This design was run with a modified .lib file in place of the original IHP SG13G2 PDK's. Gate delays, capacitances and power were changed (see the excerpt below), so these are not the results of the original IHP SG13G2. The PDK's .lef, .gds and wire RC files are unchanged.

--- src/rtl/text_render.sv ---
// Text-mode rasteriser: walks the character buffer, fetches 8x8 glyph rows and writes FG/BG pixels to the framebuffer.
// Optional feature: define TEXT_RENDER_INVERSE_EN to treat code[7] as an inverse-video attribute.
module text_render #(
  parameter int          COLS = 40,
  parameter int          ROWS = 24,
  parameter int          FB_W = 320,
  parameter logic [23:0] FG   = 24'hFFFFFF,
  parameter logic [23:0] BG   = 24'h000000
) (
  input  logic        CLOCK_50,
  input  logic        rst,
  input  logic        start,
  output logic        busy,
  output logic        done,
  output logic [9:0]  txt_adr,
  input  logic [7:0]  txt,
  output logic [10:0] font_adr,
  input  logic [7:0]  font_d,
  output logic [15:0] fb_wadr,
  output logic        fb_we,
  output logic [23:0] fb_d
);

  typedef enum logic [2:0] {
    IDLE  = 3'd0,
    CADR  = 3'd1,
    CWAIT = 3'd2,
    FADR  = 3'd3,
    FWAIT = 3'd4,
    PIX   = 3'd5
  } state_t;

  state_t      state_q, state_d;
  logic [7:0]  row_q, row_d;
  logic [7:0]  col_q, col_d;
  logic [2:0]  scan_q, scan_d;
  logic [2:0]  px_q, px_d;
  logic [7:0]  code_q, code_d;
  logic [7:0]  glyph_q, glyph_d;
  logic        busy_q, busy_d;
  logic        done_q, done_d;
  logic [9:0]  txt_adr_q, txt_adr_d;
  logic [10:0] font_adr_q, font_adr_d;
  logic [15:0] fb_wadr_q, fb_wadr_d;
  logic        fb_we_q, fb_we_d;
  logic [23:0] fb_d_q, fb_d_d;
  logic        inv_cell;

  function automatic logic [10:0] font_addr(input logic [7:0] code, input logic [2:0] scan);
`ifdef TEXT_RENDER_INVERSE_EN
    return {1'b0, code[6:0], scan};
`else
    return {code, scan};
`endif
  endfunction

  // Intermediates are 32 bits wide so the product never wraps before the final truncation.
  function automatic logic [15:0] pix_addr(input logic [7:0] row, input logic [2:0] scan,
                                           input logic [7:0] col, input logic [2:0] px);
    return 16'((32'(row) * 32'd8 + 32'(scan)) * 32'(FB_W) + 32'(col) * 32'd8 + 32'(px));
  endfunction

  function automatic logic [23:0] pix_color(input logic bit_on, input logic inv);
    return (bit_on ^ inv) ? FG : BG;
  endfunction

`ifdef TEXT_RENDER_INVERSE_EN
  assign inv_cell = code_q[7];
`else
  assign inv_cell = 1'b0;
`endif

  always_comb begin
    state_d    = state_q;
    row_d      = row_q;
    col_d      = col_q;
    scan_d     = scan_q;
    px_d       = px_q;
    code_d     = code_q;
    glyph_d    = glyph_q;
    done_d     = 1'b0;
    txt_adr_d  = txt_adr_q;
    font_adr_d = font_adr_q;
    fb_wadr_d  = fb_wadr_q;
    fb_we_d    = 1'b0;
    fb_d_d     = fb_d_q;

    unique case (state_q)
      IDLE: begin
        if (start) begin
          state_d   = CADR;
          row_d     = '0;
          col_d     = '0;
          scan_d    = '0;
          px_d      = '0;
          txt_adr_d = '0;
        end
      end
      CADR: state_d = CWAIT;
      CWAIT: begin
        code_d     = txt;
        font_adr_d = font_addr(txt, scan_q);
        state_d    = FADR;
      end
      FADR: state_d = FWAIT;
      // The first pixel is taken straight from the font port; the glyph register feeds the rest.
      FWAIT: begin
        glyph_d   = font_d;
        px_d      = '0;
        fb_we_d   = 1'b1;
        fb_wadr_d = pix_addr(row_q, scan_q, col_q, 3'd0);
        fb_d_d    = pix_color(font_d[7], inv_cell);
        state_d   = PIX;
      end
      PIX: begin
        if (px_q != 3'd7) begin
          px_d      = px_q + 3'd1;
          fb_we_d   = 1'b1;
          fb_wadr_d = pix_addr(row_q, scan_q, col_q, px_d);
          fb_d_d    = pix_color(glyph_q[3'd7 - px_d], inv_cell);
        end else if (scan_q != 3'd7) begin
          scan_d     = scan_q + 3'd1;
          font_adr_d = font_addr(code_q, scan_d);
          state_d    = FADR;
        end else if (row_q == 8'(ROWS - 1) && col_q == 8'(COLS - 1)) begin
          row_d   = '0;
          col_d   = '0;
          scan_d  = '0;
          px_d    = '0;
          done_d  = 1'b1;
          state_d = IDLE;
        end else begin
          scan_d = '0;
          if (col_q == 8'(COLS - 1)) begin
            col_d = '0;
            row_d = row_q + 8'd1;
          end else begin
            col_d = col_q + 8'd1;
          end
          txt_adr_d = 10'(32'(row_d) * 32'(COLS) + 32'(col_d));
          state_d   = CADR;
        end
      end
      default: state_d = IDLE;
    endcase

    busy_d = (state_d != IDLE);
  end

  always_ff @(posedge CLOCK_50 or negedge rst) begin
    if (!rst) begin
      state_q    <= IDLE;
      row_q      <= '0;
      col_q      <= '0;
      scan_q     <= '0;
      px_q       <= '0;
      code_q     <= '0;
      glyph_q    <= '0;
      busy_q     <= 1'b0;
      done_q     <= 1'b0;
      txt_adr_q  <= '0;
      font_adr_q <= '0;
      fb_wadr_q  <= '0;
      fb_we_q    <= 1'b0;
      fb_d_q     <= '0;
    end else begin
      state_q    <= state_d;
      row_q      <= row_d;
      col_q      <= col_d;
      scan_q     <= scan_d;
      px_q       <= px_d;
      code_q     <= code_d;
      glyph_q    <= glyph_d;
      busy_q     <= busy_d;
      done_q     <= done_d;
      txt_adr_q  <= txt_adr_d;
      font_adr_q <= font_adr_d;
      fb_wadr_q  <= fb_wadr_d;
      fb_we_q    <= fb_we_d;
      fb_d_q     <= fb_d_d;
    end
  end

  assign busy     = busy_q;
  assign done     = done_q;
  assign txt_adr  = txt_adr_q;
  assign font_adr = font_adr_q;
  assign fb_wadr  = fb_wadr_q;
  assign fb_we    = fb_we_q;
  assign fb_d     = fb_d_q;

endmodule

--- config.mk ---
export PLATFORM = ihp-sg13g2
export DESIGN_NAME = text_render
export DESIGN_NICKNAME = d
export VERILOG_FILES = /design/src/rtl/text_render.sv
export SDC_FILE = /design/constraint.sdc
export NUM_CORES = 1
export LEC_CHECK = 0
export ABC_CLOCK_PERIOD_IN_PS = 4700
export BUFFER_PORTS_ARGS = -buffer_cell sg13g2_buf_1
export CAP_MARGIN = 40
export CORE_ASPECT_RATIO = 1.5
export CORE_UTILIZATION = 45
export CTS_CLUSTER_DIAMETER = 40
export DETAILED_ROUTE_END_ITERATION = 8
export LIB_FILES = /design/modified/sg13g2_stdcell_typ_1p20V_25C.lib
export PLACE_DENSITY_LB_ADDON = 0.05
export SYNTH_ARGS = -nofsm -noshare
export SYNTH_HDL_FRONTEND = slang
export SYNTH_SLANG_ARGS = --single-unit
--- constraint.sdc ---
create_clock -name CLOCK_50 -period 4.7 [get_ports CLOCK_50]
set_input_delay 0.47 -clock CLOCK_50 [delete_from_list [all_inputs] [get_ports CLOCK_50]]
set_output_delay 0.47 -clock CLOCK_50 [all_outputs]
set_load 0.005 [all_outputs]
--- ihp-sg13g2_excerpts/config.mk ---
# Excerpt of ihp-sg13g2/config.mk
# The design's config.mk overrides what is set with ?=.
export DONT_USE_CELLS += \
sg13g2_lgcp_1 \
sg13g2_sighold \
sg13g2_slgcp_1 \
sg13g2_dfrbp_2
export CORE_MARGIN ?= 17.5
export PLACE_DENSITY ?= 0.65
export MIN_ROUTING_LAYER    ?= Metal2
export MAX_ROUTING_LAYER    ?= Metal5
--- ihp-sg13g2_excerpts/tech.lef ---
# Excerpt of ihp-sg13g2/lef/sg13g2_tech.lef
LAYER Metal2
  TYPE ROUTING ;
  DIRECTION VERTICAL ;
  PITCH 0.48 ;
  WIDTH 0.20 ;
END Metal2
LAYER Metal3
  TYPE ROUTING ;
  DIRECTION HORIZONTAL ;
  PITCH 0.42 ;
  WIDTH 0.20 ;
END Metal3
LAYER Metal4
  TYPE ROUTING ;
  DIRECTION VERTICAL ;
  PITCH 0.48 ;
  WIDTH 0.20 ;
END Metal4
LAYER Metal5
  TYPE ROUTING ;
  DIRECTION HORIZONTAL ;
  PITCH 0.42 ;
  WIDTH 0.20 ;
END Metal5
# Excerpt of ihp-sg13g2/lef/sg13g2_stdcell.lef
SITE CoreSite
  CLASS CORE ;
  SIZE 0.48 BY 3.78 ;
END CoreSite
--- ihp-sg13g2_excerpts/setRC.tcl ---
# Excerpt of ihp-sg13g2/setRC.tcl
# Resistance in kohm and capacitance in pF, per um of wire. Final timing uses extracted values instead.
set_layer_rc -layer Metal2 -resistance 2.53519E-03 -capacitance 1.69121E-04
set_layer_rc -layer Metal3 -resistance 1.54329E-03 -capacitance 1.82832E-04
set_layer_rc -layer Metal4 -resistance 6.31424E-04 -capacitance 1.66454E-04
set_layer_rc -layer Metal5 -resistance 6.84051E-04 -capacitance 8.57431E-05
set_wire_rc -signal -resistance 2.07259E-03 -capacitance 1.73072E-04
set_wire_rc -clock -resistance 2.48603E-03 -capacitance 1.44812E-04
--- ihp-sg13g2_excerpts/modified/cells.lib ---
/* Modified .lib (not the original IHP SG13G2 values) */
/* Excerpt of the modified library that the flow read. It holds, for a selection of cell families,
   the type with the most instances after synthesis of the first run. It also covers part of the
   worst setup path after synthesis of the first run. Some of that path's arcs have their delay
   table, with only the index points near the path's slews and loads. Where several tables fit an
   arc's edges, the slowest sets its delay; tables that set no delay on this path are left out. The
   other tables are samples, cut to their first index points. Other cells, attributes and tables are
   omitted. */
/* /design/modified/sg13g2_stdcell_typ_1p20V_25C.lib (modified) */
library (sg13g2_stdcell_typ_1p20V_25C) {
  delay_model : table_lookup;
  capacitive_load_unit (1,pf);
  leakage_power_unit : "1pW";
  time_unit : "1ns";
  voltage_unit : "1V";
  nom_voltage : 1.2;
  power_lut_template (POWER_7x7ds1) {
    variable_1 : input_transition_time;
    variable_2 : total_output_net_capacitance;
  }
  lu_table_template (TIMING_DELAY_7x7ds1) {
    variable_1 : input_net_transition;
    variable_2 : total_output_net_capacitance;
  }
  power_lut_template (passive_POWER_7x1ds1) {
    variable_1 : input_transition_time;
  }
  cell (sg13g2_a21oi_1) {
    area : 9.072;
    cell_leakage_power : 155.689;
    pin (Y) {
      direction : "output";
      function : "!((A1*A2)+B1)";
    }
    pin (A1) {
      direction : "input";
      capacitance : 0.00274267;
      rise_capacitance : 0.00271719;
      fall_capacitance : 0.00276815;
    }
    pin (A2) {
      direction : "input";
      capacitance : 0.00277504;
      rise_capacitance : 0.0028172;
      fall_capacitance : 0.00273288;
    }
    pin (B1) {
      direction : "input";
      capacitance : 0.00261924;
      rise_capacitance : 0.00268341;
      fall_capacitance : 0.00255509;
    }
  }
  cell (sg13g2_a221oi_1) {
    area : 14.5152;
    pin (Y) {
      direction : "output";
      function : "!((A1*A2)+(B1*B2)+C1)";
      timing () {
        related_pin : "A1";
        timing_sense : negative_unate;
        timing_type : combinational;
        when : "(A2 * B1 * !B2 * !C1)";
        cell_rise (TIMING_DELAY_7x7ds1) {
          index_1 ("0.0186, 0.0966, 0.174, 0.3294");
          index_2 ("0.001, 0.0234");
          values ( \
            "0.194358, 0.559377", \
            "0.245949, 0.614796", \
            "0.281756, 0.65657", \
            "0.333167, 0.731553" \
          );
        }
      }
    }
    pin (A1) {
      direction : "input";
      capacitance : 0.00269956;
      rise_capacitance : 0.00267654;
      fall_capacitance : 0.00272258;
    }
    pin (A2) {
      direction : "input";
      capacitance : 0.00273225;
      rise_capacitance : 0.00277619;
      fall_capacitance : 0.00268831;
    }
    pin (B1) {
      direction : "input";
      capacitance : 0.00266132;
      rise_capacitance : 0.00265375;
      fall_capacitance : 0.00266889;
    }
    pin (B2) {
      direction : "input";
      capacitance : 0.00274874;
      rise_capacitance : 0.00280758;
      fall_capacitance : 0.00268991;
    }
    pin (C1) {
      direction : "input";
      capacitance : 0.00259887;
      rise_capacitance : 0.00266937;
      fall_capacitance : 0.00252837;
    }
  }
  cell (sg13g2_and2_1) {
    area : 9.072;
    cell_leakage_power : 265.587;
    pin (X) {
      direction : "output";
      function : "(A*B)";
      timing () {
        related_pin : "B";
        timing_sense : positive_unate;
        timing_type : combinational;
        cell_fall (TIMING_DELAY_7x7ds1) {
          index_1 ("0.0966, 0.174, 0.3294");
          index_2 ("0.001, 0.0234, 0.039");
          values ( \
            "0.110023, 0.175169, 0.214942", \
            "0.136574, 0.203243, 0.243151", \
            "0.17426, 0.244859, 0.284762" \
          );
        }
      }
    }
    pin (A) {
      direction : "input";
      capacitance : 0.00239001;
      rise_capacitance : 0.00239171;
      fall_capacitance : 0.0023883;
    }
    pin (B) {
      direction : "input";
      capacitance : 0.00238395;
      rise_capacitance : 0.00243413;
      fall_capacitance : 0.00233378;
    }
  }
  cell (sg13g2_buf_1) {
    area : 7.2576;
    cell_leakage_power : 152.237;
    pin (X) {
      direction : "output";
      function : "A";
    }
    pin (A) {
      direction : "input";
      capacitance : 0.00251236;
      rise_capacitance : 0.00254493;
      fall_capacitance : 0.0024798;
    }
  }
  cell (sg13g2_buf_4) {
    area : 14.5152;
    pin (X) {
      direction : "output";
      function : "A";
      timing () {
        related_pin : "A";
        timing_sense : positive_unate;
        timing_type : combinational;
        cell_fall (TIMING_DELAY_7x7ds1) {
          index_1 ("0.0186, 0.0966");
          index_2 ("0.001, 0.0936");
          values ( \
            "0.0855491, 0.173505", \
            "0.136788, 0.226125" \
          );
        }
      }
    }
    pin (A) {
      direction : "input";
      capacitance : 0.00410939;
      rise_capacitance : 0.00428371;
      fall_capacitance : 0.00393507;
    }
  }
  cell (sg13g2_dfrbpq_1) {
    area : 48.9888;
    cell_leakage_power : 556.462;
    pin (Q) {
      direction : "output";
      function : "IQ";
      timing () {
        related_pin : "CLK";
        timing_sense : non_unate;
        timing_type : rising_edge;
        cell_fall (TIMING_DELAY_7x7ds1) {
          index_1 ("0.0186, 0.0966, 0.174");
          index_2 ("0.001, 0.0234");
          values ( \
            "0.188228, 0.255124", \
            "0.234111, 0.301161", \
            "0.264956, 0.331971" \
          );
        }
      }
    }
    pin (CLK) {
      direction : "input";
      capacitance : 0.0026035;
      rise_capacitance : 0.00279119;
      fall_capacitance : 0.00238453;
      internal_power () {
        rise_power (passive_POWER_7x1ds1) {
          index_1 ("0.0186, 0.0966, 0.174");
          values ( \
            "0.00839557, 0.00810198, 0.00812204" \
          );
        }
      }
    }
    pin (D) {
      direction : "input";
      capacitance : 0.00133444;
      rise_capacitance : 0.00132496;
      fall_capacitance : 0.00134394;
    }
    pin (RESET_B) {
      direction : "input";
      capacitance : 0.00478146;
      rise_capacitance : 0.00479079;
      fall_capacitance : 0.00477368;
    }
    ff (IQ,IQN) {
      clear : "RESET_B'";
      clocked_on : "CLK";
      next_state : "D";
    }
  }
  cell (sg13g2_inv_1) {
    area : 5.4432;
    cell_leakage_power : 79.384;
    pin (Y) {
      direction : "output";
      function : "!(A)";
      timing () {
        related_pin : "A";
        timing_sense : negative_unate;
        timing_type : combinational;
        cell_rise (TIMING_DELAY_7x7ds1) {
          index_1 ("0.0186, 0.0966, 0.174");
          index_2 ("0.001, 0.0234, 0.039");
          values ( \
            "0.0341374, 0.140929, 0.212707", \
            "0.0661234, 0.211449, 0.286088", \
            "0.0821024, 0.26731, 0.350653" \
          );
        }
      }
    }
    pin (A) {
      direction : "input";
      capacitance : 0.00283878;
      rise_capacitance : 0.00289001;
      fall_capacitance : 0.00278755;
    }
  }
  cell (sg13g2_mux2_1) {
    area : 18.144;
    cell_leakage_power : 487.751;
    pin (X) {
      direction : "output";
      function : "(!S*A0)+(S*A1)";
      timing () {
        related_pin : "S";
        timing_sense : negative_unate;
        timing_type : combinational;
        when : "(A0 * !A1)";
        cell_rise (TIMING_DELAY_7x7ds1) {
          index_1 ("0.0186, 0.0966, 0.174");
          index_2 ("0.001, 0.0234, 0.039");
          values ( \
            "0.152542, 0.243941, 0.301603", \
            "0.196499, 0.288036, 0.345716", \
            "0.223836, 0.315339, 0.372915" \
          );
        }
      }
    }
    pin (A0) {
      direction : "input";
      capacitance : 0.00289177;
      rise_capacitance : 0.00293593;
      fall_capacitance : 0.0028476;
    }
    pin (A1) {
      direction : "input";
      capacitance : 0.00299999;
      rise_capacitance : 0.00304398;
      fall_capacitance : 0.00295601;
    }
    pin (S) {
      direction : "input";
      capacitance : 0.00525232;
      rise_capacitance : 0.00530045;
      fall_capacitance : 0.00520419;
    }
  }
  cell (sg13g2_nand2_1) {
    area : 7.2576;
    cell_leakage_power : 123.493;
    pin (Y) {
      direction : "output";
      function : "!(A*B)";
    }
    pin (A) {
      direction : "input";
      capacitance : 0.00259734;
      rise_capacitance : 0.00263488;
      fall_capacitance : 0.0025598;
    }
    pin (B) {
      direction : "input";
      capacitance : 0.00268031;
      rise_capacitance : 0.00278643;
      fall_capacitance : 0.00257418;
    }
  }
  cell (sg13g2_nand4_1) {
    area : 10.8864;
    pin (Y) {
      direction : "output";
      function : "!(A*B*C*D)";
      timing () {
        related_pin : "D";
        timing_sense : negative_unate;
        timing_type : combinational;
        cell_fall (TIMING_DELAY_7x7ds1) {
          index_1 ("0.0186, 0.0966");
          index_2 ("0.001, 0.0234");
          values ( \
            "0.13356, 0.420033", \
            "0.175158, 0.466876" \
          );
        }
      }
    }
    pin (A) {
      direction : "input";
      capacitance : 0.00258393;
      rise_capacitance : 0.00261222;
      fall_capacitance : 0.00255562;
    }
    pin (B) {
      direction : "input";
      capacitance : 0.00270931;
      rise_capacitance : 0.00279628;
      fall_capacitance : 0.00262232;
    }
    pin (C) {
      direction : "input";
      capacitance : 0.00272616;
      rise_capacitance : 0.00282458;
      fall_capacitance : 0.00262775;
    }
    pin (D) {
      direction : "input";
      capacitance : 0.00269941;
      rise_capacitance : 0.00280914;
      fall_capacitance : 0.00258968;
    }
  }
  cell (sg13g2_nor2_1) {
    area : 7.2576;
    cell_leakage_power : 162.53;
    pin (Y) {
      direction : "output";
      function : "!(A+B)";
      timing () {
        related_pin : "A";
        timing_sense : negative_unate;
        timing_type : combinational;
        cell_rise (TIMING_DELAY_7x7ds1) {
          index_1 ("0.0186, 0.0966, 0.174");
          index_2 ("0.001, 0.0234, 0.039");
          values ( \
            "0.0679556, 0.280126, 0.425568", \
            "0.106289, 0.330545, 0.476476", \
            "0.127118, 0.374538, 0.52233" \
          );
        }
      }
    }
    pin (A) {
      direction : "input";
      capacitance : 0.00285824;
      rise_capacitance : 0.00283145;
      fall_capacitance : 0.00288503;
    }
    pin (B) {
      direction : "input";
      capacitance : 0.00274392;
      rise_capacitance : 0.0028132;
      fall_capacitance : 0.00267462;
    }
  }
  cell (sg13g2_o21ai_1) {
    area : 9.072;
    cell_leakage_power : 168.431;
    pin (Y) {
      direction : "output";
      function : "!((A1+A2)*B1)";
      timing () {
        related_pin : "A1";
        timing_sense : negative_unate;
        timing_type : combinational;
        cell_rise (TIMING_DELAY_7x7ds1) {
          index_1 ("0.0186, 0.0966, 0.174");
          index_2 ("0.001, 0.0234, 0.039");
          values ( \
            "0.119646, 0.400292, 0.592461", \
            "0.170673, 0.458297, 0.650973", \
            "0.203852, 0.507939, 0.70132" \
          );
        }
      }
      internal_power () {
        related_pin : "B1";
        rise_power (POWER_7x7ds1) {
          index_1 ("0.0186, 0.0966, 0.174");
          index_2 ("0.001, 0.0234");
          values ( \
            "0.000897593, 0.00116979", \
            "0.000816306, 0.00104469", \
            "0.000894894, 0.000968022" \
          );
        }
      }
    }
    pin (A1) {
      direction : "input";
      capacitance : 0.00269724;
      rise_capacitance : 0.00277134;
      fall_capacitance : 0.00262314;
    }
    pin (A2) {
      direction : "input";
      capacitance : 0.00267248;
      rise_capacitance : 0.00282203;
      fall_capacitance : 0.00252293;
    }
    pin (B1) {
      direction : "input";
      capacitance : 0.0025677;
      rise_capacitance : 0.0026397;
      fall_capacitance : 0.00249571;
    }
  }
  cell (sg13g2_or2_1) {
    area : 9.072;
    cell_leakage_power : 240.131;
    pin (X) {
      direction : "output";
      function : "(A+B)";
    }
    pin (A) {
      direction : "input";
      capacitance : 0.00202437;
      rise_capacitance : 0.00201663;
      fall_capacitance : 0.00203212;
    }
    pin (B) {
      direction : "input";
      capacitance : 0.00188364;
      rise_capacitance : 0.00192615;
      fall_capacitance : 0.00184112;
    }
  }
  cell (sg13g2_or3_1) {
    area : 12.7008;
    pin (X) {
      direction : "output";
      function : "(A+B+C)";
      timing () {
        related_pin : "B";
        timing_sense : positive_unate;
        timing_type : combinational;
        cell_fall (TIMING_DELAY_7x7ds1) {
          index_1 ("0.0186, 0.0966, 0.174");
          index_2 ("0.001, 0.0234");
          values ( \
            "0.204971, 0.32495", \
            "0.250035, 0.370443", \
            "0.28347, 0.40641" \
          );
        }
      }
    }
    pin (A) {
      direction : "input";
      capacitance : 0.00212727;
      rise_capacitance : 0.00213594;
      fall_capacitance : 0.0021186;
    }
    pin (B) {
      direction : "input";
      capacitance : 0.00207266;
      rise_capacitance : 0.00210279;
      fall_capacitance : 0.00204252;
    }
    pin (C) {
      direction : "input";
      capacitance : 0.00197053;
      rise_capacitance : 0.0020495;
      fall_capacitance : 0.00189156;
    }
  }
  cell (sg13g2_xnor2_1) {
    area : 14.5152;
    cell_leakage_power : 403.168;
    pin (Y) {
      direction : "output";
      function : "!(A^B)";
      timing () {
        related_pin : "B";
        timing_sense : non_unate;
        timing_type : combinational;
        cell_fall (TIMING_DELAY_7x7ds1) {
          index_1 ("0.0186, 0.0966, 0.174, 0.3294");
          index_2 ("0.001, 0.0234");
          values ( \
            "0.0621618, 0.2042", \
            "0.100621, 0.258615", \
            "0.124151, 0.304976", \
            "0.154516, 0.381483" \
          );
        }
      }
      internal_power () {
        related_pin : "B";
        rise_power (POWER_7x7ds1) {
          index_1 ("0.0186, 0.0966");
          index_2 ("0.001, 0.0234, 0.039");
          values ( \
            "0.00596599, 0.0059412, 0.00580585", \
            "0.0057131, 0.00583134, 0.00580261" \
          );
        }
      }
    }
    pin (A) {
      direction : "input";
      capacitance : 0.00657749;
      rise_capacitance : 0.00661633;
      fall_capacitance : 0.00653866;
    }
    pin (B) {
      direction : "input";
      capacitance : 0.00595332;
      rise_capacitance : 0.00597824;
      fall_capacitance : 0.0059284;
    }
  }
}
Results with the modified .lib:
Word level (Yosys, flattened, before mapping)
Cells that the tools add are included.
Word-level totals
  register bits after elaboration: 105
  input port bits: 19
Cells by class
  add/sub/neg operators: 9
  $mul: 2
  order comparisons: 1
  equal/unequal tests: 17
  multiplexer cells: 54
  reduce and logical (&&, ||, !) cells: 13
Operators with widths (number)
  $mux 8: 17
  $mux 24: 3
  $pmux 24 s2: 1
  $mux 10: 4
  $pmux 16 s2: 1
  $pmux 8 s2: 2
  $mux 3: 8
  $mux 11: 2
  $pmux 11 s2: 1
  $pmux 10 s2: 1
  $pmux 3 s6: 1
  $add 16x11->16: 1
  $add 16x3->16: 1
  $add 8x1->8 const B: 2
  $mux 16: 1
  $add 11x3->12: 1
  $mul 12x3->10 const B: 1
  $ne 2x2->1 const B: 6
  $ne 3x3->1 const B: 4
  $add 10x8->10: 1
  $pmux 3 s3: 1
  $eq 8x5->1 const B: 1
  $eq 8x6->1 const B: 1
  $mul 8x3->7 const B: 1
  other kinds (19): 33

Depth between registers and ports, before layout
Gate-level depths: netlist of the first run.
  word-level depth: 12
  mapped depth: 14
  gate-level depth less buffers: 10

Least setup slack after synthesis of the first run
Ideal clock, no wire load.
  kind: reg2reg
  from: reg col_q[4]
  to: reg txt_adr_q[9] (netlist: txt_adr[9])
  library setup time: 0.185 ns
  arrival: 3.114 ns
  required time: 4.515 ns
  slack: 1.401 ns
  cell stages (with the launch flop): 14
  buffers on the path: 3
  clock period less this slack: 3.299 ns
  path through: dfrbpq_1 -> or4_1 -> buf_4 -> or3_1 -> buf_4 -> a21oi_2 -> xnor2_1 -> a221oi_1 -> a221oi_1 -> and2_1 -> or4_1 -> buf_4 -> mux2_1 -> nand4_1
On the way
  cells in the longest elaborated chain, start to end: 12
  elaborated cells between the ends (all ways): 21
Ends and longest elaborated chain
  start: declaration: line 35  | logic [7:0] col_q, col_d;
  start signal: assignment: line 169  | col_q <= col_d;
  $eq 8x6->1: line 125, 134
  $mux 8: line 134  | if (col_q == 8'(COLS - 1)) begin
  $mux 8: line 125  | end else if (row_q == 8'(ROWS - 1) && col_q == 8'(COLS - 1)) begin
  $mux 8: line 121  | end else if (scan_q != 3'd7) begin
  $mux 8: line 116  | if (px_q != 3'd7) begin
  $mux 8: line 88  | unique case (state_q)
  $mul 8x3->7: line 140  | txt_adr_d = 10'(32'(row_d) * 32'(COLS) + 32'(col_d));
  $add 10x8->10: line 140
  $mux 10: line 125
  $mux 10: line 121
  $mux 10: line 116
  $pmux 10 s2: line 88
  end signal: assignment: line 176  | txt_adr_q <= txt_adr_d;
  end: declaration: line 42  | logic [9:0] txt_adr_q, txt_adr_d;
Several ways; a longest one is shown, not always the timed one. The select of a mux whose other input is x is not followed.
A chain may end at the register's enable or synchronous reset.

Worst setup path after layout of the first run
  from: reg col_q[6]
  to: reg txt_adr_q[9] (netlist: txt_adr[9])
The elaborated chain is that of the path after synthesis.

The excerpt's cells in the synthesized netlist of the first run
Cells by type
  o21ai_1: number 87, total area 789.3 sq um
  dfrbpq_1: number 82, total area 4017.1 sq um
  buf_1: number 75, total area 544.3 sq um
  nand2_1: number 68, total area 493.5 sq um
  a21oi_1: number 43, total area 390.1 sq um
  xnor2_1: number 39, total area 566.1 sq um
  nor2_1: number 39, total area 283.0 sq um
  mux2_1: number 25, total area 453.6 sq um
  and2_1: number 20, total area 181.4 sq um
  inv_1: number 12, total area 65.3 sq um
  or2_1: number 10, total area 90.7 sq um
  nand4_1: number 8, total area 87.1 sq um
  a221oi_1: number 7, total area 101.6 sq um
  buf_4: number 5, total area 72.6 sq um
  or3_1: number 3, total area 38.1 sq um
  other types (18): number 106, total area 1269.9 sq um
  total: number 629, total area 9443.7 sq um

Slew, load and delay along the worst setup path after synthesis of the first run
Ideal clock, no wire load.
Launch
  kind: reg2reg
  launch clock arrival: 0.0000 ns
Arcs
  dfrbpq_1: arc CLK to Q, edge in and out rise to fall, input transition 0.0000 ns, fanout 5, load 0.0118 pF, cell delay 0.2095 ns, output arrival 0.2095 ns
  or4_1: arc A to X, edge in and out fall to fall, input transition 0.0555 ns, fanout 1, load 0.0039 pF, cell delay 0.3362 ns, output arrival 0.5457 ns
  buf_4: arc A to X, edge in and out fall to fall, input transition 0.0722 ns, fanout 6, load 0.0208 pF, cell delay 0.1397 ns, output arrival 0.6854 ns
  or3_1: arc B to X, edge in and out fall to fall, input transition 0.0444 ns, fanout 1, load 0.0039 pF, cell delay 0.2356 ns, output arrival 0.9210 ns
  buf_4: arc A to X, edge in and out fall to fall, input transition 0.0615 ns, fanout 9, load 0.0288 pF, cell delay 0.1404 ns, output arrival 1.0614 ns
  a21oi_2: arc A2 to Y, edge in and out fall to rise, input transition 0.0518 ns, fanout 2, load 0.0088 pF, cell delay 0.1564 ns, output arrival 1.2178 ns
  xnor2_1: arc B to Y, edge in and out rise to fall, input transition 0.1405 ns, fanout 2, load 0.0086 pF, cell delay 0.1724 ns, output arrival 1.3902 ns
  a221oi_1: arc A1 to Y, edge in and out fall to rise, input transition 0.1148 ns, fanout 4, load 0.0138 pF, cell delay 0.4653 ns, output arrival 1.8555 ns
  a221oi_1: arc A1 to Y, edge in and out rise to fall, input transition 0.4373 ns, fanout 1, load 0.0023 pF, cell delay 0.3174 ns, output arrival 2.1729 ns
  and2_1: arc B to X, edge in and out fall to fall, input transition 0.2481 ns, fanout 1, load 0.0021 pF, cell delay 0.1580 ns, output arrival 2.3309 ns
  or4_1: arc A to X, edge in and out fall to fall, input transition 0.0295 ns, fanout 1, load 0.0039 pF, cell delay 0.3222 ns, output arrival 2.6530 ns
  buf_4: arc A to X, edge in and out fall to fall, input transition 0.0728 ns, fanout 3, load 0.0170 pF, cell delay 0.1365 ns, output arrival 2.7895 ns
  mux2_1: arc S to X, edge in and out fall to rise, input transition 0.0407 ns, fanout 1, load 0.0028 pF, cell delay 0.1724 ns, output arrival 2.9619 ns
  nand4_1: arc D to Y, edge in and out rise to fall, input transition 0.0456 ns, fanout 1, load 0.0013 pF, cell delay 0.1524 ns, output arrival 3.1143 ns
At the end point
  arrival: 3.1143 ns
  required time: 4.5149 ns
  slack: 1.4006 ns

Results with the modified .lib:
==> flow_summary.json, run 1 <==
{
  "status": "complete, but fails checks",
  "violations": "max-fanout violations",
  "intPower_mw": 1.32,
  "start_util": 0.462,
  "overflow": 0,
  "fin_skew_ns": 0.00841,
  "vdd_ir_drop_max_mv": 1.59,
  "synth_nets": 648,
  "setup.worst_path.end_class": "flop",
  "p_seq_frac": 0.507,
  "grt_max_degree": 17,
  "core_area_um2": 20400,
  "synth-simple-area-share": 0.193,
  "synth.mux.area_fraction": 0.0561,
  "worstPathRequired_ns": 4.96,
  "post_drt_wl_per_cell_um": 26.2,
  "grt_pass1_wl_um": 30300,
  "switchingPower_mw": 0.596,
  "critPathMaxFanout": 8,
  "area_growth_pct": 13.3,
  "yosys_warnings": 1,
  "p_total_mw": 1.92,
  "rsz0062_at_grt": "no",
  "drtIter0Drc": 303,
  "vias": 4603,
  "setup-violations-final": 0,
  "syn_area_per_cell_um2": 15.0,
  "grt_use_total": 0.0809,
  "synthCells": 629,
  "die-area_um2": 32600,
  "maxSlewHeadroom": 0.699,
  "fanout_violations": 1,
  "fillers": 1200,
  "die_w_um": 153,
  "crit_type": "flop to flop",
  "netlist_top_cells_area": "dfrbpq_1, o21ai_1, xnor2_1, buf_1, nand2_1",
  "dpl.hpwl_um": 14800,
  "fp-row-count": 46,
  "synth_xor_area_frac": 0.0738,
  "arrival_ns": 4.17,
  "synth_comb_area_leader": "simple AND/OR/NAND/NOR gates",
  "htreeDepth": 4,
  "cts_hold_buf": 0,
  "gp_congestion": 0.492,
  "grt_pass1_vias": 4604,
  "ys_seq_area_frac": 0.425,
  "ios": 83,
  "fmax_mhz": 256,
  "via_per_inst": 6.31,
  "whs_ns": 0.275,
  "antenna_cells": 0,
  "antenna_found_initial": 0,
  "reg2reg_slack_ns": 0.79,
  "final_hold_viol_count": 0,
  "synth_compound_area_frac": 0.171,
  "synth_area_leader_cell": "dfrbpq_1",
  "io_buffer_count": 82,
  "clockBufferDepth": 2,
  "timing.setup.tns_ns": 0,
  "ant_nets": 0,
  "crit_path_start_kind": "flop",
  "cts-resized-gates": 0,
  "fin_crit_sh": 0.832,
  "root_buffer": "buf_8",
  "tap_cells": 0,
  "multi_input_area_um2": 4660,
  "cts_made_buffers": 17,
  "drive_gt1_frac": 0.0301,
  "area.sequential_um2": 4020,
  "netlist.area_leader.share": 0.425,
  "clkLatencyLatePin_ns": 0.45,
  "p_clk_frac": 0.278,
  "metal4_length_um": 476,
  "cts.sinks": 82,
  "wl_metal3_um": 7460,
  "power_density_nw_per_um2": 180,
  "clk_pin_slew_worst_paths_ns": 0.05,
  "holdCritPathClass": "primary input to flop",
  "period_needed_ns": 3.91,
  "metal2_length_um": 11200,
  "switching_share": 0.310,
  "syn-cell-area_um2": 9440,
  "ys_types": 33,
  "first_pass_iters": 4,
  "final_util": 0.523,
  "comb_power_share": 0.216,
  "tightest_slew_ns": 0.755,
  "finalNetCount": 737,
  "drc_errors": 0,
  "p_leak_nw": 791,
  "chipHeight_um": 212,
  "wirelength_um": 19100,
  "cts_tree": "done",
  "post-cts-setup-buffer-count": 0,
  "cap_violations": 0,
  "synth-seq-cells": 82,
  "drv_slew": 0
}
==> power by group through the flow <==
stage	Combinational, mW	Clock (mW)	Sequential [mW]
after floorplan	0.274	0	0.964
after global placement	0.415	0	0.981
after detailed placement	0.425	0	0.983
after CTS	0.424	0.549	0.977
after global routing	0.485	0.576	0.990
final	0.414	0.534	0.974
==> kinds of logic after synthesis <==
logic type,count (synthesis)
AOI/OAI and AO/OA,164
xor gates and xnor gates,48
buffers and inverters,98
DFF,82
muxes,27
and+or+nand+nor,210
==> Yosys cell counts <==
master    count
nand4_1       8
mux2_1       25
o21ai_1      87
buf_4         5
and2_1       20
buf_1        75
a21oi_1      43
or4_1         3
buf_2         3
a22oi_1       6
xor2_1        9
xnor2_1      39
nor4_2        2
nor4_1        4
or3_1         3
inv_2         1
nand2b_1      6
buf_8         2
nor2b_1       5
dfrbpq_1     82
mux4_1        2
a21o_1       20
nor3_1       18
a221oi_1      7
nand3_1      15
nand3b_1      3
nand2_1      68
and3_1        5
inv_1        12
nor3_2        1
a21oi_2       1
nor2_1       39
or2_1        10
==> critical path, stage by stage, from the launching register on <==
cell,delay [ns]
dfrbpq_1,0.29
or4_1,0.51
nor4_1,0.45
nor2_1,0.21
a21o_1,0.29
a221oi_1,0.58
a221oi_1,0.38
and2_1,0.17
or4_1,0.43
mux2_1,0.23
nand4_1,0.17
==> area by class of cell <==
type,count,share of cell area
Timing Repair Buffer,155,0.105
Sequential cell,82,0.375
Inverter,13,0.00678
Clock buffer,17,0.0700
Clock inverter,14,0.00712
Multi-Input combinational cell,449,0.436
==> cell usage in the layout, fill, tap and decap left out <==
cell type and count:
a221oi_1 7, nor4_1 4, nor4_2 2, o21ai_1 87, nor3_1 18, nand2_1 68, nand3b_1 3, or2_1 10
nor3_2 1, a21o_1 20, nor2b_1 5, nor2_1 39, nand3_1 15, mux2_1 25, inv_1 26, xnor2_1 39
buf_1 155, buf_8 1, a22oi_1 6, or3_1 3, and2_1 20, nand4_1 8, or4_1 3, nand2b_1 6
dfrbpq_1 82, inv_2 1, mux4_1 2, a21oi_1 43, xor2_1 9, and3_1 5, buf_16 16, a21oi_2 1
==> metrics by stage <==
| stage | std cells | worst slack (ns) | instance area [um^2] |
|---|---|---|---|
| after global placement | 699 | 0.964 | 9880 |
| after CTS | 730 | 0.826 | 10700 |
| after detailed placement | 699 | 0.842 | 9880 |
| after global routing | 730 | 0.478 | 10700 |
| final | 730 | 0.788 | 10700 |
| after floorplan | 629 | 1.40 | 9440 |
==> flip-flops by register name, summed over array words and instances, names as in the netlist, 8 cells and up <==
| register | cells |
|---|---|
| code_q | 8 |
| fb_wadr | 16 |
| txt_adr | 10 |
| row_q | 8 |
| col_q | 8 |
| font_adr | 11 |
| glyph_q | 8 |
==> final timing paths <==
check	from	to	cells after the start
max	col_q[6]	txt_adr[9]	10
min	font_d[3]	glyph_q[3]	2
max reg2reg	col_q[6]	txt_adr[9]	10
min in group asynchronous	rst	glyph_q[5]	1
max in group asynchronous	rst	txt_adr[8]	4
min reg2reg	txt_adr[5]	txt_adr[5]	2
==> layer usage <==
layer   share of wire  track usage
Metal3           0.39        0.112
Metal4          0.025            0
Metal5              0            0
Metal2           0.58        0.226
No activity file was read; power rests on OpenSTA's default activity.
==> run 2: changes to the inputs <==
--- a/config.mk
+++ b/config.mk
@@ -5,7 +5,8 @@
 export SDC_FILE = /design/constraint.sdc
 export NUM_CORES = 1
 export LEC_CHECK = 0
-export ABC_CLOCK_PERIOD_IN_PS = 4700
+export ABC_AREA = 1
+export ABC_CLOCK_PERIOD_IN_PS = 3500
 export BUFFER_PORTS_ARGS = -buffer_cell sg13g2_buf_1
 export CAP_MARGIN = 40
 export CORE_ASPECT_RATIO = 1.5
==> constraint.sdc (replaced) <==
create_clock -name CLOCK_50 -period 3.5 [get_ports CLOCK_50]
set_input_delay 0.35 -clock CLOCK_50 [delete_from_list [all_inputs] [get_ports CLOCK_50]]
set_output_delay 0.35 -clock CLOCK_50 [all_outputs]
set_load 0.005 [all_outputs]
Results with the modified .lib:
==> run 2 against run 1 <==
Net effect: the run still ends with max-fanout violations unresolved; hold slack got worse by 0.12 ns; count of clock-buffer cells in the layout unchanged; synthesized cell count decreased by 5.9%; routed wire length decreased by 14%; non-clock buffer count decreased by 15; combinational power decreased by 91%; die area decreased by 7.5%; area after synthesis decreased by 9.2%; clock power increased by 32%; via count decreased by 12%; clock skew increased by 0.00052 ns.
==> flow_summary.json, run 2 <==
{
  "tightest_slew_ns": 0.501,
  "fillers": 1098,
  "syn-cell-area_um2": 8570,
  "metal3_usage": 0.0973,
  "fmax_mhz": 305,
  "fp-row-count": 44,
  "grt_use_total": 0.0756,
  "worstPathRequired_ns": 3.79,
  "drc_errors": 0,
  "drtIter0Drc": 181,
  "timing.setup.tns_ns": 0,
  "whs_ns": 0.156,
  "status": "complete, but fails checks",
  "largest_register_ffs": 16,
  "maxSlewHeadroom": 0.800,
  "finalNetCount": 725,
  "ios": 83,
  "critPathMaxFanout": 6,
  "antenna_cells": 0,
  "crit_type": "flop to flop",
  "area_growth_pct": 18.0,
  "overflow": 0,
  "antenna_found_initial": 0,
  "chipHeight_um": 204,
  "netlist.area_leader.share": 0.469,
  "wirelength_um": 16400,
  "synth_nets": 611,
  "core_area_um2": 18700,
  "grt_max_degree": 17,
  "use_metal4": 0,
  "grt_pass1_vias": 4046,
  "via_per_inst": 5.67,
  "die_w_um": 148,
  "drv_slew": 0,
  "fanout_violations": 1,
  "netlist_top_cells_area": "dfrbpq_1, nand2_1, nor2_1, o21ai_1, xnor2_1",
  "htreeDepth": 4,
  "cap_violations": 0,
  "clkLatencyLatePin_ns": 0.45,
  "cts_hold_buf": 0,
  "vias": 4068,
  "synth-seq-cells": 82,
  "final_common_cell": "buf_1",
  "synth-main-ff-cell": "dfrbpq_1",
  "cts.sinks": 82,
  "io_buffer_count": 82,
  "ant_nets": 0,
  "synthCells": 592,
  "placed_cells": 678,
  "dpl.hpwl_um": 13300,
  "post_drt_wl_per_cell_um": 22.9,
  "final_util": 0.541,
  "syn_area_per_cell_um2": 14.5,
  "grtUsagemetal2": 0.219,
  "setup.worst_path.end_class": "flop",
  "first_pass_iters": 4,
  "rsz0062_at_grt": "yes",
  "holdCritPathClass": "primary input to flop",
  "setup-violations-final": 0,
  "grt_pass1_wl_um": 26100,
  "crit_path_start_kind": "flop",
  "p_leak_nw": 706,
  "mostFrequentLayoutCells": "buf_1, nand2_1, dfrbpq_1, inv_1, nor2_1",
  "period_needed_ns": 3.28,
  "gp_congestion": 0.475,
  "ys_seq_area_frac": 0.469,
  "yosys_warnings": 1,
  "die-area_um2": 30100,
  "start_util": 0.459,
  "root_buffer": "buf_8",
  "busiest_layer": "Metal2",
  "drive_gt1_frac": 0.0933,
  "power_density_nw_per_um2": 166,
  "vdd_ir_drop_max_mv": 7.12,
  "clk_pin_slew_worst_paths_ns": 0.04,
  "clockBufferDepth": 2,
  "final_hold_viol_count": 0,
  "tap_cells": 0,
  "fin_skew_ns": 0.00892,
  "synth_common_cells": "nand2_1, dfrbpq_1, nor2_1, inv_1, o21ai_1",
  "final-instance-count-excl-fill": 718,
  "cts_tree": "done",
  "synth_area_leader_cell": "dfrbpq_1",
  "ys_types": 30,
  "yosysMostFrequentCell": "nand2_1",
  "cts_made_buffers": 17,
  "fin_crit_sh": 0.937,
  "violations": "max-fanout violations",
  "arrival_ns": 3.57
}
==> run 2: area by class of cell <==
cell class / instances / area (um^2) / share of cell area
Sequential cell: 82 / 4020 / 0.397
Multi-Input combinational cell: 397 / 3810 / 0.377
Timing Repair Buffer: 140 / 1050 / 0.103
Clock buffer: 17 / 749 / 0.0741
Inverter: 68 / 410 / 0.0405
Clock inverter: 14 / 76.2 / 0.00753
==> run 2: kinds of logic after synthesis <==
kind of cell	count (synthesis)	share of synthesized area
AND/OR/NAND/NOR	245	0.235
flip-flops	82	0.469
buffers and inverters	113	0.0914
AO/OA/AOI/OAI	98	0.109
multiplexers	11	0.0233
XOR/XNOR	43	0.0728
==> run 2: power breakdown <==
| part | switching [mW] | internal [mW] |
|---|---|---|
| Combinational | 0.0262 | 0.00986 |
| Sequential | 0.00377 | 0.931 |
| Clock | 0.319 | 0.383 |
| Total | 0.349 | 1.32 |
==> run 2: through the flow <==
stage | instance area (um^2) | total power [mW] | worst slack [ns]
final | 10100 | 1.67 | 0.221
after global routing | 10100 | 1.73 | -0.0803
after CTS | 9980 | 1.69 | 0.207
after detailed placement | 9150 | 0.984 | 0.246
after global placement | 9150 | 0.983 | 0.267
after floorplan | 8570 | 0.959 | 0.676
==> run 2: routing by layer <==
metal	routed length [um]	vias up
Metal3	5800	118
Metal5	0	-
Metal2	9910	1780
Metal1	-	2170
Metal4	714	0
==> run 2: what timing repair did <==
item / in CTS / in global routing
setup endpoints to repair: 0 / 7
setup buffers: 0 / 9
gates resized for setup: 0 / 12
==> run 2: path summary, 6_finish.rpt <==
| path | from | endpoint | slack [ns] | cells past startpoint |
|---|---|---|---|---|
| setup / recovery | col_q[0] | txt_adr[9] | 0.22 | 18 |
| max in group asynchronous | rst | code_q[7] | 2.17 | 4 |
| hold reg to reg | font_adr[10] | font_adr[10] | 0.41 | 1 |
| hold / removal | font_d[6] | glyph_q[6] | 0.16 | 2 |
| setup reg to reg | col_q[0] | txt_adr[9] | 0.22 | 18 |
| min in group asynchronous | rst | col_q[0] | 0.28 | 1 |
==> run 2: worst max-delay path, cell delays in order, from the launching register on <==
cell,delay [ns]
dfrbpq_1,0.24
nand2_2,0.12
nor2_2,0.16
nand3_1,0.18
buf_4,0.20
nor2_2,0.16
xnor2_1,0.29
nand2_2,0.23
inv_2,0.10
nand3_1,0.22
nand3_1,0.23
nand3_1,0.22
nand2_2,0.13
nand2_2,0.11
nand2_2,0.10
nand3_1,0.17
nand2_2,0.11
nand2_2,0.09
nand2_2,0.05
==> run 3: changes to the inputs <==
--- a/config.mk
+++ b/config.mk
@@ -10,6 +10,7 @@
 export BUFFER_PORTS_ARGS = -buffer_cell sg13g2_buf_1
 export CAP_MARGIN = 40
 export CORE_ASPECT_RATIO = 1.5
+export CORE_MARGIN = 22
 export CORE_UTILIZATION = 45
 export CTS_CLUSTER_DIAMETER = 40
 export DETAILED_ROUTE_END_ITERATION = 8
Results with the modified .lib:
==> run 3 against run 2 <==
Net effect: the flow still finishes with violations (max-fanout violations); via count down 2.3%; die area up 11%; total power down 0.17%; maximum frequency up 0.63%; first-iteration DRC count up 5.5%; register-to-register slack better by 0.02 ns; cell area up 0.11%; clock power down 0.6%; sequential power about the same; critical path type unchanged; worst setup slack better by 0.021 ns; count of clock-buffer cells in the layout unchanged; combinational power up 1%.
==> flow_summary.json, run 3 (synthesized netlist as in run 2, its figures left out) <==
{
  "fanout_violations": 1,
  "final_hold_viol_count": 0,
  "path_delay_family": "simple AND/OR/NAND/NOR gates",
  "fin_skew_ns": 0.00640,
  "via_per_inst": 5.52,
  "slowest_delay_ns": 0.32,
  "fmax_mhz": 307,
  "cts_made_buffers": 17,
  "die_w_um": 157,
  "grt_pass1_wl_um": 25900,
  "post_drt_wl_per_cell_um": 22.9,
  "clockBufferDepth": 2,
  "die-area_um2": 33400,
  "tap_cells": 0,
  "area_growth_pct": 18.1,
  "setup-violations-final": 0,
  "area.sequential_um2": 4020,
  "setup.worst_path.end_class": "flop",
  "multi_input_area_um2": 3810,
  "antenna_found_initial": 0,
  "tightest_slew_ns": 0.450,
  "period_needed_ns": 3.26,
  "root_buffer": "buf_8",
  "holdCritPathClass": "primary input to flop",
  "first_pass_iters": 4,
  "fp-row-count": 44,
  "grtUsagemetal2": 0.194,
  "crit_path_start_kind": "flop",
  "start_util": 0.459,
  "cap_violations": 0,
  "arrival_ns": 3.55,
  "antenna_cells": 0,
  "dpl.hpwl_um": 13400,
  "cp.buffers_inverters": 4,
  "vias": 3976,
  "clk_pin_slew_worst_paths_ns": 0.04,
  "wirelength_um": 16500,
  "use_metal4": 0.00137,
  "violations": "max-fanout violations",
  "core_area_um2": 18700,
  "metal3_usage": 0.0933,
  "chipHeight_um": 213,
  "cts_hold_buf": 0,
  "drive_gt1_frac": 0.0889,
  "grt_pass1_vias": 4045,
  "crit_path_top_delay_cell": "dfrbpq_1",
  "htreeDepth": 4,
  "p_leak_nw": 702,
  "placed_cells": 675,
  "final_common_cell": "buf_1",
  "mostFrequentLayoutCells": "buf_1, nand2_1, dfrbpq_1, inv_1, nor2_1",
  "drv_slew": 0,
  "clkLatencyLatePin_ns": 0.44,
  "crit_top_cell": "nand2_2",
  "maxSlewHeadroom": 0.820,
  "final-instance-count-excl-fill": 720,
  "ios": 83,
  "crit_chain": "inv_8 > nor2_1 > nand3_1 > buf_4 > inv_8 > nand3_1 > nand2_2 > nand2_2 > nand3_1 > buf_1 > nand3_1 > nand2_2 > nand2_2 > nand2_2 > nand2_2 > nand2_2 > nand2_2 > nand2_2 > nand2_2 > nand2_2 > nand2_2",
  "power_density_nw_per_um2": 165,
  "crit_type": "flop to flop",
  "worstPathRequired_ns": 3.79,
  "status": "complete, but fails checks",
  "largest_register_ffs": 16,
  "gp_congestion": 0.489,
  "rsz0062_at_grt": "yes",
  "drtIter0Drc": 191,
  "finalNetCount": 727,
  "fin_crit_sh": 0.931,
  "cts.sinks": 82,
  "busiest_layer": "Metal2",
  "fillers": 1102,
  "cts_tree": "done",
  "p_total_mw": 1.67,
  "grt_use_total": 0.0693,
  "ant_nets": 0,
  "io_buffer_count": 82,
  "vdd_ir_drop_max_mv": 4.52,
  "critPathMaxFanout": 6,
  "timing.setup.tns_ns": 0,
  "overflow": 0,
  "grt_max_degree": 17,
  "drc_errors": 0
}
run 3: cell types whose count changed in the layout (fill, tap and decap cells not counted), sizes merged:
cell,previous run,this run
buf,157,159
run 3: timing repair:
action | 4_1_cts | 5_1_grt
setup endpoints to repair | 0 | 9
gates resized for setup | 0 | 11
setup buffers | 0 | 14
run 3: routing by layer:
| layer | share of wire | routed length (um) |
|---|---|---|
| Metal5 | 0 | 0 |
| Metal2 | 0.61 | 10100 |
| Metal3 | 0.36 | 5960 |
| Metal4 | 0.025 | 409 |
run 3: final timing paths:
check | from | endpoint | cells after the start | slack, ns
setup / recovery | col_q[5] | txt_adr[9] | 21 | 0.24
max in group asynchronous | rst | fb_wadr[14] | 4 | 2.28
hold / removal | font_d[1] | glyph_q[1] | 2 | 0.17
min in group asynchronous | rst | txt_adr[1] | 1 | 0.32
setup reg to reg | col_q[5] | txt_adr[9] | 21 | 0.24
hold reg to reg | glyph_q[0] | glyph_q[0] | 1 | 0.41
run 3: where the power goes:
part | total [mW] | switching (mW) | internal [mW]
clock network | 0.699 | 0.316 | 0.383
logic | 0.0366 | 0.0265 | 0.0100
registers | 0.936 | 0.00407 | 0.931
run 3: area by class of cell:
| type | instances | share of cell area |
|---|---|---|
| multi-input combinational | 397 | 0.377 |
| clock buffer | 17 | 0.0740 |
| timing repair buffer | 142 | 0.105 |
| inverter | 68 | 0.0405 |
| sequential | 82 | 0.397 |
| clock inverter | 14 | 0.00753 |
run 3: stage by stage:
step           hold WS (ns)  worst slack, ns  cell area [um^2]   util
6_report              0.165            0.242             10100  0.542
4_1_cts               0.142           0.0614              9950  0.533
2_1_floorplan         0.380            0.676              8570      -
3_3_place_gp          0.392            0.243              9130  0.489
5_1_grt               0.135          -0.0248             10100  0.542
3_5_place_dp          0.396           0.0765              9130  0.489
